==> config.mk <==
export PLATFORM = asap7
export DESIGN_NAME = write_back_stage
export DESIGN_NICKNAME = d
export VERILOG_FILES = /design/src/rtl/write_back_stage_pkg.sv /design/src/rtl/write_back_stage_load_extend.sv /design/src/rtl/write_back_stage.sv
export SDC_FILE = /design/constraint.sdc
export NUM_CORES = 1
export LEC_CHECK = 0
export BUFFER_PORTS_ARGS = -buffer_cell BUFx2_ASAP7_75t_R
export CORE_MARGIN = 2.5
export CORE_UTILIZATION = 47
export CORNER = WC
export DETAILED_ROUTE_END_ITERATION = 8
export PLACE_DENSITY = 0.78
export SLEW_MARGIN = 0
export SYNTH_ARGS = -nofsm -noshare
export SYNTH_HDL_FRONTEND = slang
export SYNTH_HIERARCHICAL = 1
export SYNTH_MINIMUM_KEEP_SIZE = 0
export SYNTH_SLANG_ARGS = --single-unit
export TNS_END_PERCENT = 50
==> constraint.sdc <==
# times in ps, capacitances in fF
create_clock -name iClk -period 450 [get_ports iClk]
set_input_delay 90 -clock iClk [delete_from_list [all_inputs] [get_ports iClk]]
set_output_delay 90 -clock iClk [all_outputs]
set_load 2 [all_outputs]
==> src/rtl/write_back_stage_pkg.sv <==
// Shared types and widths for the write-back stage and its load extractor.
package corePckg;

    localparam int cDataWidth  = 32;
    localparam int cRegSelBitW = 5;
    localparam int cRetireCntW = 32;

    typedef struct packed {
        logic                   en;
        logic [cRegSelBitW-1:0] addr;
    } tRegControl;

    typedef enum logic [2:0] {
        LB  = 3'b000,
        LH  = 3'b001,
        LW  = 3'b010,
        LBU = 3'b100,
        LHU = 3'b101
    } tLoadType;

    typedef enum logic {
        SRC_ALU = 1'b0,
        SRC_MEM = 1'b1
    } tWbSrc;

endpackage

==> src/rtl/write_back_stage_load_extend.sv <==
// Combinational load-data extraction: byte/halfword select by offset,
// sign/zero extension by funct3, plus illegal-funct3 and misaligned flags.
module load_extend
    import corePckg::*;
(
    input  logic [cDataWidth-1:0] data_i,
    input  logic [1:0]            off_i,
    input  logic [2:0]            funct3_i,
    output logic [cDataWidth-1:0] data_o,
    output logic                  illegal_o,
    output logic                  misalign_o
);

    logic [7:0]  byte_sel;
    logic [15:0] half_sel;

    assign byte_sel = 8'(data_i >> {off_i, 3'b000});
    // Halfword position uses only the upper offset bit; the low bit only feeds the misalign flag.
    assign half_sel = 16'(data_i >> {off_i[1], 4'b0000});

    always_comb begin
        data_o     = '0;
        illegal_o  = 1'b0;
        misalign_o = 1'b0;
        case (funct3_i)
            LB:  data_o = {{(cDataWidth-8){byte_sel[7]}}, byte_sel};
            LBU: data_o = {{(cDataWidth-8){1'b0}}, byte_sel};
            LH: begin
                data_o     = {{(cDataWidth-16){half_sel[15]}}, half_sel};
                misalign_o = off_i[0];
            end
            LHU: begin
                data_o     = {{(cDataWidth-16){1'b0}}, half_sel};
                misalign_o = off_i[0];
            end
            LW: begin
                data_o     = data_i;
                misalign_o = (off_i != 2'b00);
            end
            default: illegal_o = 1'b1;
        endcase
    end

endmodule

==> src/rtl/write_back_stage.sv <==
// Round-robin write-back arbiter between ALU and load results, driving the
// register-file write port and decode bypass. Optional: WB_MISALIGN_CHK_EN.
module write_back_stage
    import corePckg::*;
#(
    parameter int DATA_W = cDataWidth,
    parameter int ADDR_W = cRegSelBitW,
    parameter int CNT_W  = cRetireCntW
) (
    input  logic              iClk,
    input  logic              iRst,
    input  logic              iStall,
    input  logic              aluVld,
    output logic              aluRdy,
    input  logic [ADDR_W-1:0] aluAddr,
    input  logic [DATA_W-1:0] aluData,
    input  logic              memVld,
    output logic              memRdy,
    input  logic [ADDR_W-1:0] memAddr,
    input  logic [DATA_W-1:0] memData,
    input  logic [1:0]        memOff,
    input  logic [2:0]        memFunct3,
    output tRegControl        rdCntrl,
    output logic [DATA_W-1:0] rdData,
    output tRegControl        fwdCntrl,
    output logic [DATA_W-1:0] fwdData,
    output logic [CNT_W-1:0]  oRetireCnt,
`ifdef WB_MISALIGN_CHK_EN
    output logic              oMisalign,
`endif
    output logic              oBadFunct3
);

    logic [DATA_W-1:0] load_data;
    logic              load_illegal;
    logic              load_misalign;

    load_extend u_load_extend (
        .data_i     (memData),
        .off_i      (memOff),
        .funct3_i   (memFunct3),
        .data_o     (load_data),
        .illegal_o  (load_illegal),
        .misalign_o (load_misalign)
    );

    tRegControl        rd_cntrl_q, rd_cntrl_d;
    logic [DATA_W-1:0] rd_data_q, rd_data_d;
    logic [CNT_W-1:0]  retire_cnt_q, retire_cnt_d;
    logic              bad_q, bad_d;
    tWbSrc             last_grant_q, last_grant_d;

    logic              grant_alu, grant_mem, xfer;
    logic [ADDR_W-1:0] sel_addr;
    logic [DATA_W-1:0] sel_data;
    logic              sel_bad, sel_mis, suppress;

    // On a tie the source that did not win last time is granted.
    assign grant_alu = !iStall && aluVld && (!memVld || last_grant_q == SRC_MEM);
    assign grant_mem = !iStall && memVld && (!aluVld || last_grant_q == SRC_ALU);
    assign xfer      = grant_alu || grant_mem;
    assign aluRdy    = grant_alu;
    assign memRdy    = grant_mem;

    assign sel_addr = grant_mem ? memAddr : aluAddr;
    assign sel_data = grant_mem ? load_data : aluData;
    assign sel_bad  = grant_mem && load_illegal;
    assign sel_mis  = grant_mem && load_misalign;

`ifdef WB_MISALIGN_CHK_EN
    logic misalign_q, misalign_d;
    assign suppress   = (sel_addr == '0) || sel_bad || sel_mis;
    assign misalign_d = xfer && sel_mis;
    assign oMisalign  = misalign_q;
`else
    logic misalign_unused;
    assign misalign_unused = sel_mis;
    assign suppress        = (sel_addr == '0) || sel_bad;
`endif

    always_comb begin
        rd_cntrl_d   = rd_cntrl_q;
        rd_data_d    = rd_data_q;
        last_grant_d = last_grant_q;
        rd_cntrl_d.en = 1'b0;
        if (xfer) begin
            rd_cntrl_d.en   = !suppress;
            rd_cntrl_d.addr = sel_addr;
            rd_data_d       = suppress ? '0 : sel_data;
            last_grant_d    = grant_mem ? SRC_MEM : SRC_ALU;
        end
        bad_d        = xfer && sel_bad;
        retire_cnt_d = retire_cnt_q + {{(CNT_W-1){1'b0}}, xfer};
    end

    always_ff @(posedge iClk or posedge iRst) begin
        if (iRst) begin
            rd_cntrl_q   <= '0;
            rd_data_q    <= '0;
            retire_cnt_q <= '0;
            bad_q        <= 1'b0;
            last_grant_q <= SRC_ALU;
`ifdef WB_MISALIGN_CHK_EN
            misalign_q   <= 1'b0;
`endif
        end else begin
            rd_cntrl_q   <= rd_cntrl_d;
            rd_data_q    <= rd_data_d;
            retire_cnt_q <= retire_cnt_d;
            bad_q        <= bad_d;
            last_grant_q <= last_grant_d;
`ifdef WB_MISALIGN_CHK_EN
            misalign_q   <= misalign_d;
`endif
        end
    end

    assign rdCntrl    = rd_cntrl_q;
    assign rdData     = rd_data_q;
    assign fwdCntrl   = rd_cntrl_q;
    assign fwdData    = rd_data_q;
    assign oRetireCnt = retire_cnt_q;
    assign oBadFunct3 = bad_q;

endmodule

# Word level (Yosys, flattened, before mapping)
# Cells that the tools add are included.
word_totals:
  register_bits: 72
  input_bits: 84
  out_inout_bits: 111
  wordCells: 38
classes:
  add_sub_neg: 1
  n_eq_ne: 4
  n_shift: 2
  muxes: 7
  n_bitwise: 1
  n_reduce_logical: 17
op_table:
  columns: ["cell", "count"]
  rows:
  - ["$pmux W32 S5", 1]
  - ["$mux W32", 2]
  - ["$add A32 B1 Y32", 1]
  - ["$shr A32 B5 Y16", 1]
  - ["$shr A32 B5 Y8", 1]
  - ["$eq A3 B3 Y1 const B", 2]
  - ["$logic_and A1 B1 Y1", 6]
  - ["$mux W6", 1]
  - ["$logic_not A5 Y1", 1]
  - ["$mux W5", 1]
  - ["$reduce_or A5 Y1", 1]
  - ["$logic_not A1 Y1", 4]
  - ["$logic_or A1 B1 Y1", 4]
  - ["$eq A3 B1 Y1 const B", 1]
  - ["$eq A3 B2 Y1 const B", 1]
  - ["$logic_not A3 Y1", 1]
  - ["$mux W1", 2]
  - ["$not A1 Y1", 1]

# Depth between registers and ports, before layout
# Gate-level depths: netlist of the first run.
depth:
  word_depth: 8
  mapped_depth: 11
  ltp_nobuf: 7

# Hierarchy
# Netlist of the first run, hierarchy kept.
modules_own_cells:
  columns: ["mod", "instances", "cells_per_inst", "area_per_inst_um2", "seq_area_each_um2"]
  rows:
  - ["write_back_stage", 1, 456, 60.186, 27.294]
  - ["load_extend", 1, 129, 13.880, 0.000]

# Least setup slack after synthesis of the first run
# OpenSTA, ideal clock, no wires.
synth_path:
  path_kind: "input -> register"
  from: "in memOff[1]"
  to: "reg rd_data_q[21], in the netlist fwdData[21]"
  setup_time_ps: 11.2
  arrival_ps: 473.4
  required_time_ps: 438.8
  path_slack_ps: -34.6
  cell_stages: 11
  n_path_buf: 4
  cell_sequence: "BUFx6f -> AND2x4 -> AO21x1 -> AO22x2 -> BUFx6f -> OA211x2 -> BUFx6f -> AND2x2 -> AO21x1 -> AO32x1 -> BUFx2"
synth_via:
  elab_chain_cells: 4
  elab_cells_between_ends: 5
  cone_classes: "shift: 2; mux: 3"
synth_rtl:
  columns: ["item", "line_no", "source"]
  rows:
  - ["start: declaration", "write_back_stage.sv:21", "input logic [1:0] memOff,"]
  - ["$shr A32 B5 Y16 / $shr A32 B5 Y8 (equally long branches)", "write_back_stage_load_extend.sv:19, write_back_stage_load_extend.sv:17", null]
  - ["$pmux W32 S5 (*)", "write_back_stage_load_extend.sv:25", "case (funct3_i)"]
  - ["named net load_data[21]", "write_back_stage.sv:34", "logic [DATA_W-1:0] load_data;"]
  - ["$mux W32 (*)", "write_back_stage.sv:66", "assign sel_data = grant_mem ? load_data : aluData;"]
  - ["$mux W32 (*)", "write_back_stage.sv:89", "rd_data_d = suppress ? '0 : sel_data;"]
  - ["end signal: assignment", "write_back_stage.sv:108", "rd_data_q <= rd_data_d;"]
  - ["end: declaration", "write_back_stage.sv:48", "logic [DATA_W-1:0] rd_data_q, rd_data_d;"]
# Mark *: on every way through the listed nets, which the timed path passes. The rest lies on a longest branch.
# A chain may end at the register's enable or synchronous reset.

# Worst setup path in the final report of the first run
layout_path:
  from: "reg retire_cnt_q[16], in the netlist oRetireCnt[16]"
  to: "reg retire_cnt_q[31], in the netlist oRetireCnt[31]"
layout_via:
  elab_chain_cells: 1
layout_rtl:
  columns: ["item", "line_no", "source"]
  rows:
  - ["start: declaration", "write_back_stage.sv:49", "logic [CNT_W-1:0] retire_cnt_q, retire_cnt_d;"]
  - ["start signal: assignment", "write_back_stage.sv:109", "retire_cnt_q <= retire_cnt_d;"]
  - ["$add A32 B1 Y32", "write_back_stage.sv:93", "retire_cnt_d = retire_cnt_q + {{(CNT_W-1){1'b0}}, xfer};"]
  - ["named net retire_cnt_d[31]", "write_back_stage.sv:49", null]
# The timed path passes the listed nets, and every way through them passes these cells.

==> results.md, run 1 <==
- Area growth syn-to-layout: 24.3%
- Hold Path Class: input pin to asynchronous set/reset pin
- CTS clk-pin slew, worst paths: between 30 and 40 ps
- Crit-path cells: OR4x1 -> OR4x1 -> OR5x1 -> OR5x1 -> XNOR2x1
- Rel. slew slack: a little over half
- Fin. Hold Viols: 0
- Place WS: -30.4 ps
- Yosys warning total: 33
- Placed insts: ~870
- Die footprint: between 300 and 400 um2
- Period utilization: 101%
- Fin nets: between 800 and 900
- Final worst slack: -4.93 ps
- Via count: 6217
- Unrepaired setup endpoints after global routing: yes
- Worst skew pair latency: between 90 and 100 ps
- Hpwl dp: about 1.7 mm
- Minimum clock period after layout: around 450 ps
- WS Path Type: flop to flop
- DRC: 0
- F_max: 2.20 GHz
- Status: complete, but fails checks
- Share of layout cells above drive strength 1: 50.2%
- Routed Antenna Nets: 0
- Num ports: 195
- Clock tree buffer depth: 2
- Antenna Cells: 0
- Leak: about 950 nW
- CTS Root Cell: BUFx4
- Commonest non-fill, non-tap cell in the layout: BUFx2
- Avg Synthesized Cell Area: between 0.1 and 0.15 um2
- DR pass1 iterations: 4
- Port Buffers: slightly below 200
- Rows: 45
- H-tree levels: 3
- Mean number of vias per cell: about 7
- CTS tree: done
- TritonCTS buffer count: 9
- Pin count of the biggest net entering global routing: 34
- Global-route wire length before repair: roughly 3.1 mm
- Vias in the first global route: between 5000 and 6000
- Setup violators final: 2
- Placer congestion estimate: between 0.5 and 0.6
- Die Ht: about 18 um
- Total congestion overflow: 0
- Starting Density: between 40% and 50%
- Slew Limit Fails: 0
- Synthesized area: 73.8 um2
- CP Data Arrival Time: about 520 ps
- Slew @ Worst Pin: ~150 ps
- Non-Filler Instances: 900
- Most frequent cells in the layout: 247 x BUFx2, 76 x INVx1, 72 x DFFASRHQNx1, 72 x TIEHIx1, 64 x AO21x1
- Setup TNS: -8.60 ps
- Routed wire length: ~2.2 mm
- Total power density per cell area: ~5000 nW/um2
- Peak supply drop: roughly 1.9 mV
- Slowest stage delay, CP: 111 ps
- CP Capture Type: flop
- Core ar.: ~150 um2
- Die Width: between 15 and 20 um
- Wire per inst: about 2.4 um
- Setup crit start kind: flop
- Hold buffer count at cts: 0
- Top fanout value on the critical path: 3
- Max-cap violations: 0
- Post-route clock skew: 6.49 ps
- Failing checks: negative setup slack
- Clk sinks: just over 70
- CP Data Required Time: slightly above 500 ps
- Hold_ws: approximately 28 ps
- CP max-delay cell: DFFASRHQNx1
- Total track usage: a little over 8%
- Total Power: 0.445 mW
- Post-Syn Instances: ~580
- Iter 0 DRT Violations: 133
==> registers in the layout (all words and copies together) (netlist names) <==
signal,cells
fwdData,32
oRetireCnt,32
last_grant_q,1
oBadFunct3,1
fwdCntrl,6
==> final timing paths <==
| path | from | end | slack (ps) | cells past startpoint |
|---|---|---|---|---|
| worst max-delay path | oRetireCnt[16] | oRetireCnt[31] | -5 | 5 |
| worst min-delay path | iRst | fwdCntrl[0] | 28 | 2 |
| worst max register to register | oRetireCnt[16] | oRetireCnt[31] | -5 | 5 |
| worst min register to register | oRetireCnt[31] | oRetireCnt[31] | 100 | 2 |
| max in group asynchronous | iRst | fwdData[7] | 286 | 3 |
| min in group iClk | aluData[28] | fwdData[28] | 57 | 3 |
==> worst max-delay path, delay by kind of cell (launching register included) <==
kind	cells	cell delay, ps
DFF	1	111
and+or+nand+nor	4	295
xor gates and xnor gates	1	21
==> power breakdown <==
group          internal, mW  leakage [nW]  switching [mW]
registers             0.148           167          0.0117
clock network        0.0340          22.2          0.0536
logic                0.0960           762           0.101
==> area by class of cell <==
type                            count  area [um2]
Clock buffer                       10       0.991
Clock inverter                      5       0.408
Fill cell                         822        59.9
Inverter                           80        3.60
Multi-Input combinational cell    310        33.9
Sequential cell                    72        27.3
Tap cell                           90        2.62
Tie cell                           72        3.15
Timing Repair Buffer              261        19.8
==> timing repair <==
item / 4_1_cts / 5_1_grt
pin swaps: 4 / 5
gates resized for setup: 7 / 8
setup buffers: 6 / 7
endpoints found under the setup margin: 5 / 40
cloned: 1 / 0
==> through the flow <==
| step | util, % | instance area, um2 |
|---|---|---|
| final | 60.5 | 91.7 |
| after global routing | 60.5 | 91.7 |
| after CTS | 60.0 | 91.0 |
| after detailed placement | 58.6 | 88.8 |
| after global placement | 58.6 | 88.8 |
| after floorplan | - | 77.9 |
==> layer usage <==
layer / track usage [%] / wire length (um) / up-vias
M2: 16.5 / 705 / 3293
M5: 3.36 / 144 / 2
M7: 0 / 0 / -
M4: 5.56 / 362 / 118
M3: 14.9 / 938 / 525
M6: 0 / 0 / 0
M1: - / - / 2279
(Power assumes the default switching activity.)
==> inputs of run 2 (changes only) <==
GPL_TIMING_DRIVEN = 0   (was unset)
PLACE_DENSITY = unset   (was 0.78)
PLACE_DENSITY_LB_ADDON = 0.2   (was unset)
==> run 2 against run 1 <==
The flow still finishes with violations (negative setup slack). Largest cell class unchanged. First-iteration DRC count increased by 32%. Utilization increased by 6.1 points. Global-route usage increased by 0.13 points.
==> results.md, run 2 (synthesis results as in run 1) <==
- Top fanout value on the critical path: 4 (+1)
- Worst flop-to-flop path startpoint: oRetireCnt[14]
- Rel. slew slack: 68.5% (+14 points)
- Slowest stage delay, CP: 114 ps (+3 ps)
- Area growth syn-to-layout: 36.8%
- Unrepaired setup endpoints after global routing: yes
- Crit path max-delay family: simple AND/OR/NAND/NOR gates
- Layout fillers: 851 (+3.5%)
- Levels on crit path: 5 (unchanged)
- Critical Path End: oRetireCnt[31]
- F_max: 2.14 GHz (-2.8%)
- Period utilization: 104% (+2.9 points)
- Port Buffers: 193 (-0.52%)
- Max-cap violations: 0 (unchanged)
- Routed wire length: 2.24 mm (+4.1%)
- Final core utilization: 66.6% (+6.1 points)
- Fin. Hold Viols: 0 (unchanged)
- Clk sinks: 72 (unchanged)
- CP Capture Type: flop
- CP Data Arrival Time: 533 ps (+13 ps)
- Die footprint: 307 um2 (unchanged)
- Setup crit start kind: flop
- Pin count of the biggest net entering global routing: 29 (-15%)
- Wire per inst: 2.24 um (-6.4%)
- Hold buffer count at cts: 0 (unchanged)
- Placer congestion estimate: 0.572 (-0.43%)
- Post-route clock skew: 7.17 ps (+0.679 ps)
- Setup TNS: -45.1 ps (-36.5 ps)
- Placement Cell Area: 95.3 um2 (+7.2%)
- Total Power: 0.482 mW (+8.2%)
- Rows: 45 (unchanged)
- CP Buf/Inv Count: 0 (unchanged)
- WS Path Type: flop to flop
- Routed Antenna Nets: 0 (unchanged)
- Via count: 6560 (+5.5%)
- Antenna Cells: 0 (unchanged)
- CTS tree: done
- Hold Path Class: input pin to asynchronous set/reset pin
- Share of layout cells above drive strength 1: 55.9% (+5.6 points)
- Hpwl dp: 1.84 mm (+5.9%)
- Final worst slack: -18.0 ps (-13.0 ps)
- TritonCTS buffer count: 9 (unchanged)
- DRC: 0 (unchanged)
- Slew Limit Fails: 0 (unchanged)
- Vias in the first global route: 5941 (+4.2%)
- CTS clk-pin slew, worst paths: 37 ps (about the same)
- Die Width: 17.5 um (unchanged)
- Worst skew pair latency: 94 ps (about the same)
- Commonest non-fill, non-tap cell in the layout: BUFx2
- Leak: 1170 nW (+23%)
- Worst R2R End: oRetireCnt[31]
- Status: complete, but fails checks
- Setup violators final: 7 (+5)
- Final Cell Area: 101 um2 (+10%)
- Starting Density: 48.7% (unchanged)
- Crit-path cells: OR4x1 -> OR4x1 -> OR5x1 -> OR5x1 -> XNOR2x1
- Failing checks: negative setup slack
- CP Data Required Time: 515 ps (about the same)
- DR pass1 iterations: 4 (unchanged)
- CP max-delay cell: DFFASRHQNx1
- Total power density per cell area: 4770 nW/um2 (-1.7%)
- R2R cell count: 5 (unchanged)
- H-tree levels: 3 (unchanged)
- Die Ht: 17.5 um (unchanged)
- CTS Root Cell: BUFx4
- Total congestion overflow: 0 (unchanged)
- Hold_ws: 13.0 ps (-14.7 ps)
- Clock tree buffer depth: 2 (unchanged)
- Slew @ Worst Pin: 101 ps (-44.6 ps)
- Iter 0 DRT Violations: 175 (+32%)
- Most frequent cells in the layout: 315 x BUFx2, 76 x INVx1, 72 x DFFASRHQNx1, 72 x TIEHIx1, 64 x AO21x1
- Core ar.: 152 um2 (unchanged)
- Mean number of vias per cell: 6.55 (-5.1%)
- Reg-to-reg slack, setup: -18 ps (-13 ps)
- Global-route wire length before repair: 3.19 mm (+1.9%)
- Fin nets: 991 (+11%)
- Critical path origin: oRetireCnt[14]
- Minimum clock period after layout: 468 ps (+13.0 ps)
- Total track usage: 8.29% (+0.13 points)
- Peak supply drop: 1.88 mV (-2.3%)
- Num ports: 195 (unchanged)
==> run 2: how the worst min path moves through the flow <==
stage	from	to	slack (ps)
global placement	oRetireCnt[31]	oRetireCnt[31]	101
detailed placement	oRetireCnt[31]	oRetireCnt[31]	101
floorplan	fwdCntrl[0]	fwdCntrl[0]	100
CTS	iRst	fwdData[30]	11
global route	iRst	fwdData[29]	9
finish	iRst	fwdData[29]	13
==> run 2: layout make-up <==
class	instances	area (um2)	area share (%)
flip-flops and latches	72	27.3	27.0
multi-input cells	310	33.9	33.6
well taps	90	2.62	2.60
plain buffers	119	10.5	10.4
clock inverters	4	0.365	0.361
tie cells	72	3.15	3.12
clock buffers	11	1.17	1.16
repair buffers	243	18.4	18.2
inverters	80	3.59	3.55
==> run 2: where the power goes <==
group,internal [mW],total [mW],switching [mW]
registers,0.148,0.162,0.0132
logic,0.120,0.226,0.105
clock network,0.0395,0.0941,0.0546
total,0.308,0.482,0.173
==> run 2: through the flow <==
stage,cells,setup slack (ps)
floorplan,653,-25.5
global placement,936,-94.4
detailed placement,938,-92.5
CTS,970,-16.7
global route,1001,-25.5
finish,1001,-18.0
==> run 2: what timing repair did <==
item / CTS / global route
setup endpoints to repair: 41 / 43
setup buffers: 17 / 30
resized for setup: 12 / 19
pin swaps: 8 / 22
cloned: 0 / 1
==> run 2: worst reg2reg max path, stage delays in order (launching register included) <==
cell	delay, ps
DFFASRHQNx1	114
OR4x1	78
OR4x1	68
OR5x1	74
OR5x1	84
XNOR2x1	22
==> run 2: metal layers <==
| metal | share of wire, % | GRT usage [%] | up-vias | routed length (um) |
|---|---|---|---|---|
| M7 | 0 | 0 | - | 0 |
| M4 | 17 | 5.79 | 120 | 380 |
| M3 | 43 | 14.9 | 531 | 964 |
| M1 | - | - | 2482 | - |
| M5 | 7.1 | 3.85 | 0 | 158 |
| M2 | 33 | 16.5 | 3427 | 735 |
| M6 | 0 | 0 | 0 | 0 |
==> inputs of run 3 (changes only) <==
CORE_UTILIZATION = 35   (was 47)
==> run 3 against run 2 <==
The flow still finishes with violations (negative setup slack). Largest cell class unchanged. Combinational power is 2% lower. Cell count stayed put. Highest routed layer unchanged. Via count is 3.4% lower. Critical path type unchanged. Largest power group unchanged. First-iteration DRC count fell by 31%. Register-to-register slack better by 5 ps. Utilization decreased by 18 points. Fmax increased by 1.1%. Routed wire length up 2.5%. Sequential share of layout area is 0.090 points higher.
==> results.md, run 3 (synthesis results as in run 1) <==
- Total power density per cell area: 4830 nW/um2 (+1.4%)
- WS Path Type: flop to flop
- Non-Filler Instances: 1001 (unchanged)
- Pin count of the biggest net entering global routing: 26 (-10%)
- H-tree levels: 3 (unchanged)
- Rows: 53 (+18%)
- Minimum clock period after layout: 463 ps (-5.25 ps)
- Die Width: 19.5 um (+11%)
- Leak: 1150 nW (-1.8%)
- Crit-path cells: BUFx3 -> OR3x1 -> OR4x1 -> OR4x1 -> OR4x1 -> XNOR2x2
- Commonest non-fill, non-tap cell in the layout: BUFx2
- Die Ht: 19.5 um (+11%)
- CTS tree: done
- CTS Root Cell: BUFx4
- Final worst slack: -12.7 ps (+5.25 ps)
- Levels on crit path: 6 (+1)
- Max-cap violations: 0 (unchanged)
- Post-route clock skew: 6.12 ps (-1.04 ps)
- Routed wire length: 2.30 mm (+2.5%)
- Crit path max-delay family: simple AND/OR/NAND/NOR gates
- Place WS: -99.1 ps (-6.61 ps)
- CP Buf/Inv Count: 1 (+1)
- Status: complete, but fails checks
- Period utilization: 103% (-1.2 points)
- Total congestion overflow: 0 (unchanged)
- Slew @ Worst Pin: 100 ps (-0.445 ps)
- Routed Antenna Nets: 0 (unchanged)
- Setup violators final: 2 (-5)
- Slew Limit Fails: 0 (unchanged)
- Most used cell along the critical path: OR4x1
- Placement Cell Area: 95.9 um2 (+0.64%)
- Via count: 6339 (-3.4%)
- TritonCTS buffer count: 9 (unchanged)
- Peak supply drop: 2.43 mV (+29%)
- Total track usage: 7.13% (-1.2 points)
- Vias in the first global route: 5891 (-0.84%)
- DR top layer: M5
- Starting Density: 35.6% (-13 points)
- R2R cell count: 6 (+1)
- Routed length on M4: 316 um (-17%)
- Detail Route M3 WL: 948 um (-1.7%)
- Unrepaired setup endpoints after global routing: yes
- CTS clk-pin slew, worst paths: 41 ps (+4 ps)
- Hpwl dp: 1.90 mm (+3.5%)
- Iter 0 DRT Violations: 120 (-31%)
- Global-route wire length before repair: 3.41 mm (+6.7%)
- Setup crit start kind: flop
- CP Capture Type: flop
- Worst skew pair latency: 94 ps (about the same)
- CP max-delay cell: DFFASRHQNx1
- Top fanout value on the critical path: 3 (-1)
- Mean number of vias per cell: 6.33 (-3.4%)
- Die footprint: 381 um2 (+24%)
- Share of layout cells above drive strength 1: 55.1% (-0.79 points)
- Hold buffer count at cts: 0 (unchanged)
- Antenna Cells: 0 (unchanged)
- Slowest stage delay, CP: 107 ps (-7 ps)
- Hold Path Class: input pin to asynchronous set/reset pin
- Most frequent cells in the layout: 300 x BUFx2, 76 x INVx1, 72 x DFFASRHQNx1, 72 x TIEHIx1, 64 x AO21x1
- Core ar.: 207 um2 (+37%)
- Final Cell Area: 101 um2 (-0.33%)
- Clk sinks: 72 (unchanged)
- F_max: 2.16 GHz (+1.1%)
- Port Buffers: 193 (unchanged)
- Failing checks: negative setup slack
- Placed insts: 955 (+1.8%)
- CP Data Required Time: 519 ps (+3 ps)
- Clock tree buffer depth: 2 (unchanged)
- Num ports: 195 (unchanged)
- Rel. slew slack: 68.7% (+0.14 points)
- Area growth syn-to-layout: 36.4%
- CP Data Arrival Time: 532 ps (-2 ps)
- Fin nets: 974 (-1.7%)
- Fin. Hold Viols: 0 (unchanged)
- DR pass1 iterations: 3 (-1)
- M2 Wirelength: 857 um (+17%)
- Wire per inst: 2.29 um (+2.5%)
- Placer congestion estimate: 0.557 (-2.6%)
- Reg-to-reg slack, setup: -13 ps (+5 ps)
- DRC: 0 (unchanged)
-- run 3: cell count changes in the layout (fill, tap and decap cells not counted) --
| cell | previous run | this run |
|---|---|---|
| BUFx8 | 1 | 0 |
| BUFx2 | 315 | 300 |
| BUFx3 | 24 | 20 |
| INVx5 | 0 | 2 |
| INVx4 | 2 | 1 |
| CKINVDCx6p67 | 0 | 1 |
| BUFx16f | 2 | 1 |
| BUFx10 | 0 | 2 |
| BUFx12f | 1 | 2 |
-- run 3: routing by layer --
layer	track usage [%]	vias to the layer above
M7	0	-
M6	0	0
M5	3.46	0
M4	4.52	110
M3	12.3	405
M2	15.1	3376
M1	-	2448
-- run 3: where the power goes --
part	internal, mW	total (mW)	switching, mW
registers	0.148	0.161	0.0126
logic	0.116	0.221	0.103
clock network	0.0425	0.105	0.0622
total	0.307	0.486	0.178
-- run 3: timing repair --
item / CTS / global route
pin swaps: 11 / 7
setup endpoints to repair: 41 / 42
setup buffers: 25 / 5
gates resized for setup: 12 / 15
-- run 3: layout make-up --
cell class | instances | area [um2]
Fill cell | 1234 | 106
Multi-Input combinational cell | 310 | 33.9
Sequential cell | 72 | 27.3
Timing Repair Buffer | 226 | 17.2
Buffer | 119 | 10.5
Inverter | 80 | 3.59
Tie cell | 72 | 3.15
Tap cell | 106 | 3.09
Clock buffer | 10 | 1.12
Clock inverter | 6 | 0.831
-- run 3: path summary, 6_finish.rpt --
check | start | to
worst max-delay path | oRetireCnt[13] | oRetireCnt[30]
worst min-delay path | iRst | fwdCntrl[2]
worst max register to register | oRetireCnt[13] | oRetireCnt[30]
worst min register to register | oRetireCnt[31] | oRetireCnt[31]
min in group iClk | memAddr[4] | fwdCntrl[4]
max in group asynchronous | iRst | oRetireCnt[6]
-- run 3: through the flow --
step | hold WS, ps | power (mW) | utilization (%) | setup TNS [ps]
5_1_grt | 2.36 | 0.508 | 48.6 | -59.6
2_1_floorplan | 100 | 0.308 | - | -295
6_report | 8.14 | 0.486 | 48.6 | -21.5
3_3_place_gp | 101 | 0.375 | 45.9 | -10692
4_1_cts | 5.23 | 0.490 | 48.2 | -28.3
3_5_place_dp | 100 | 0.378 | 46.3 | -2538
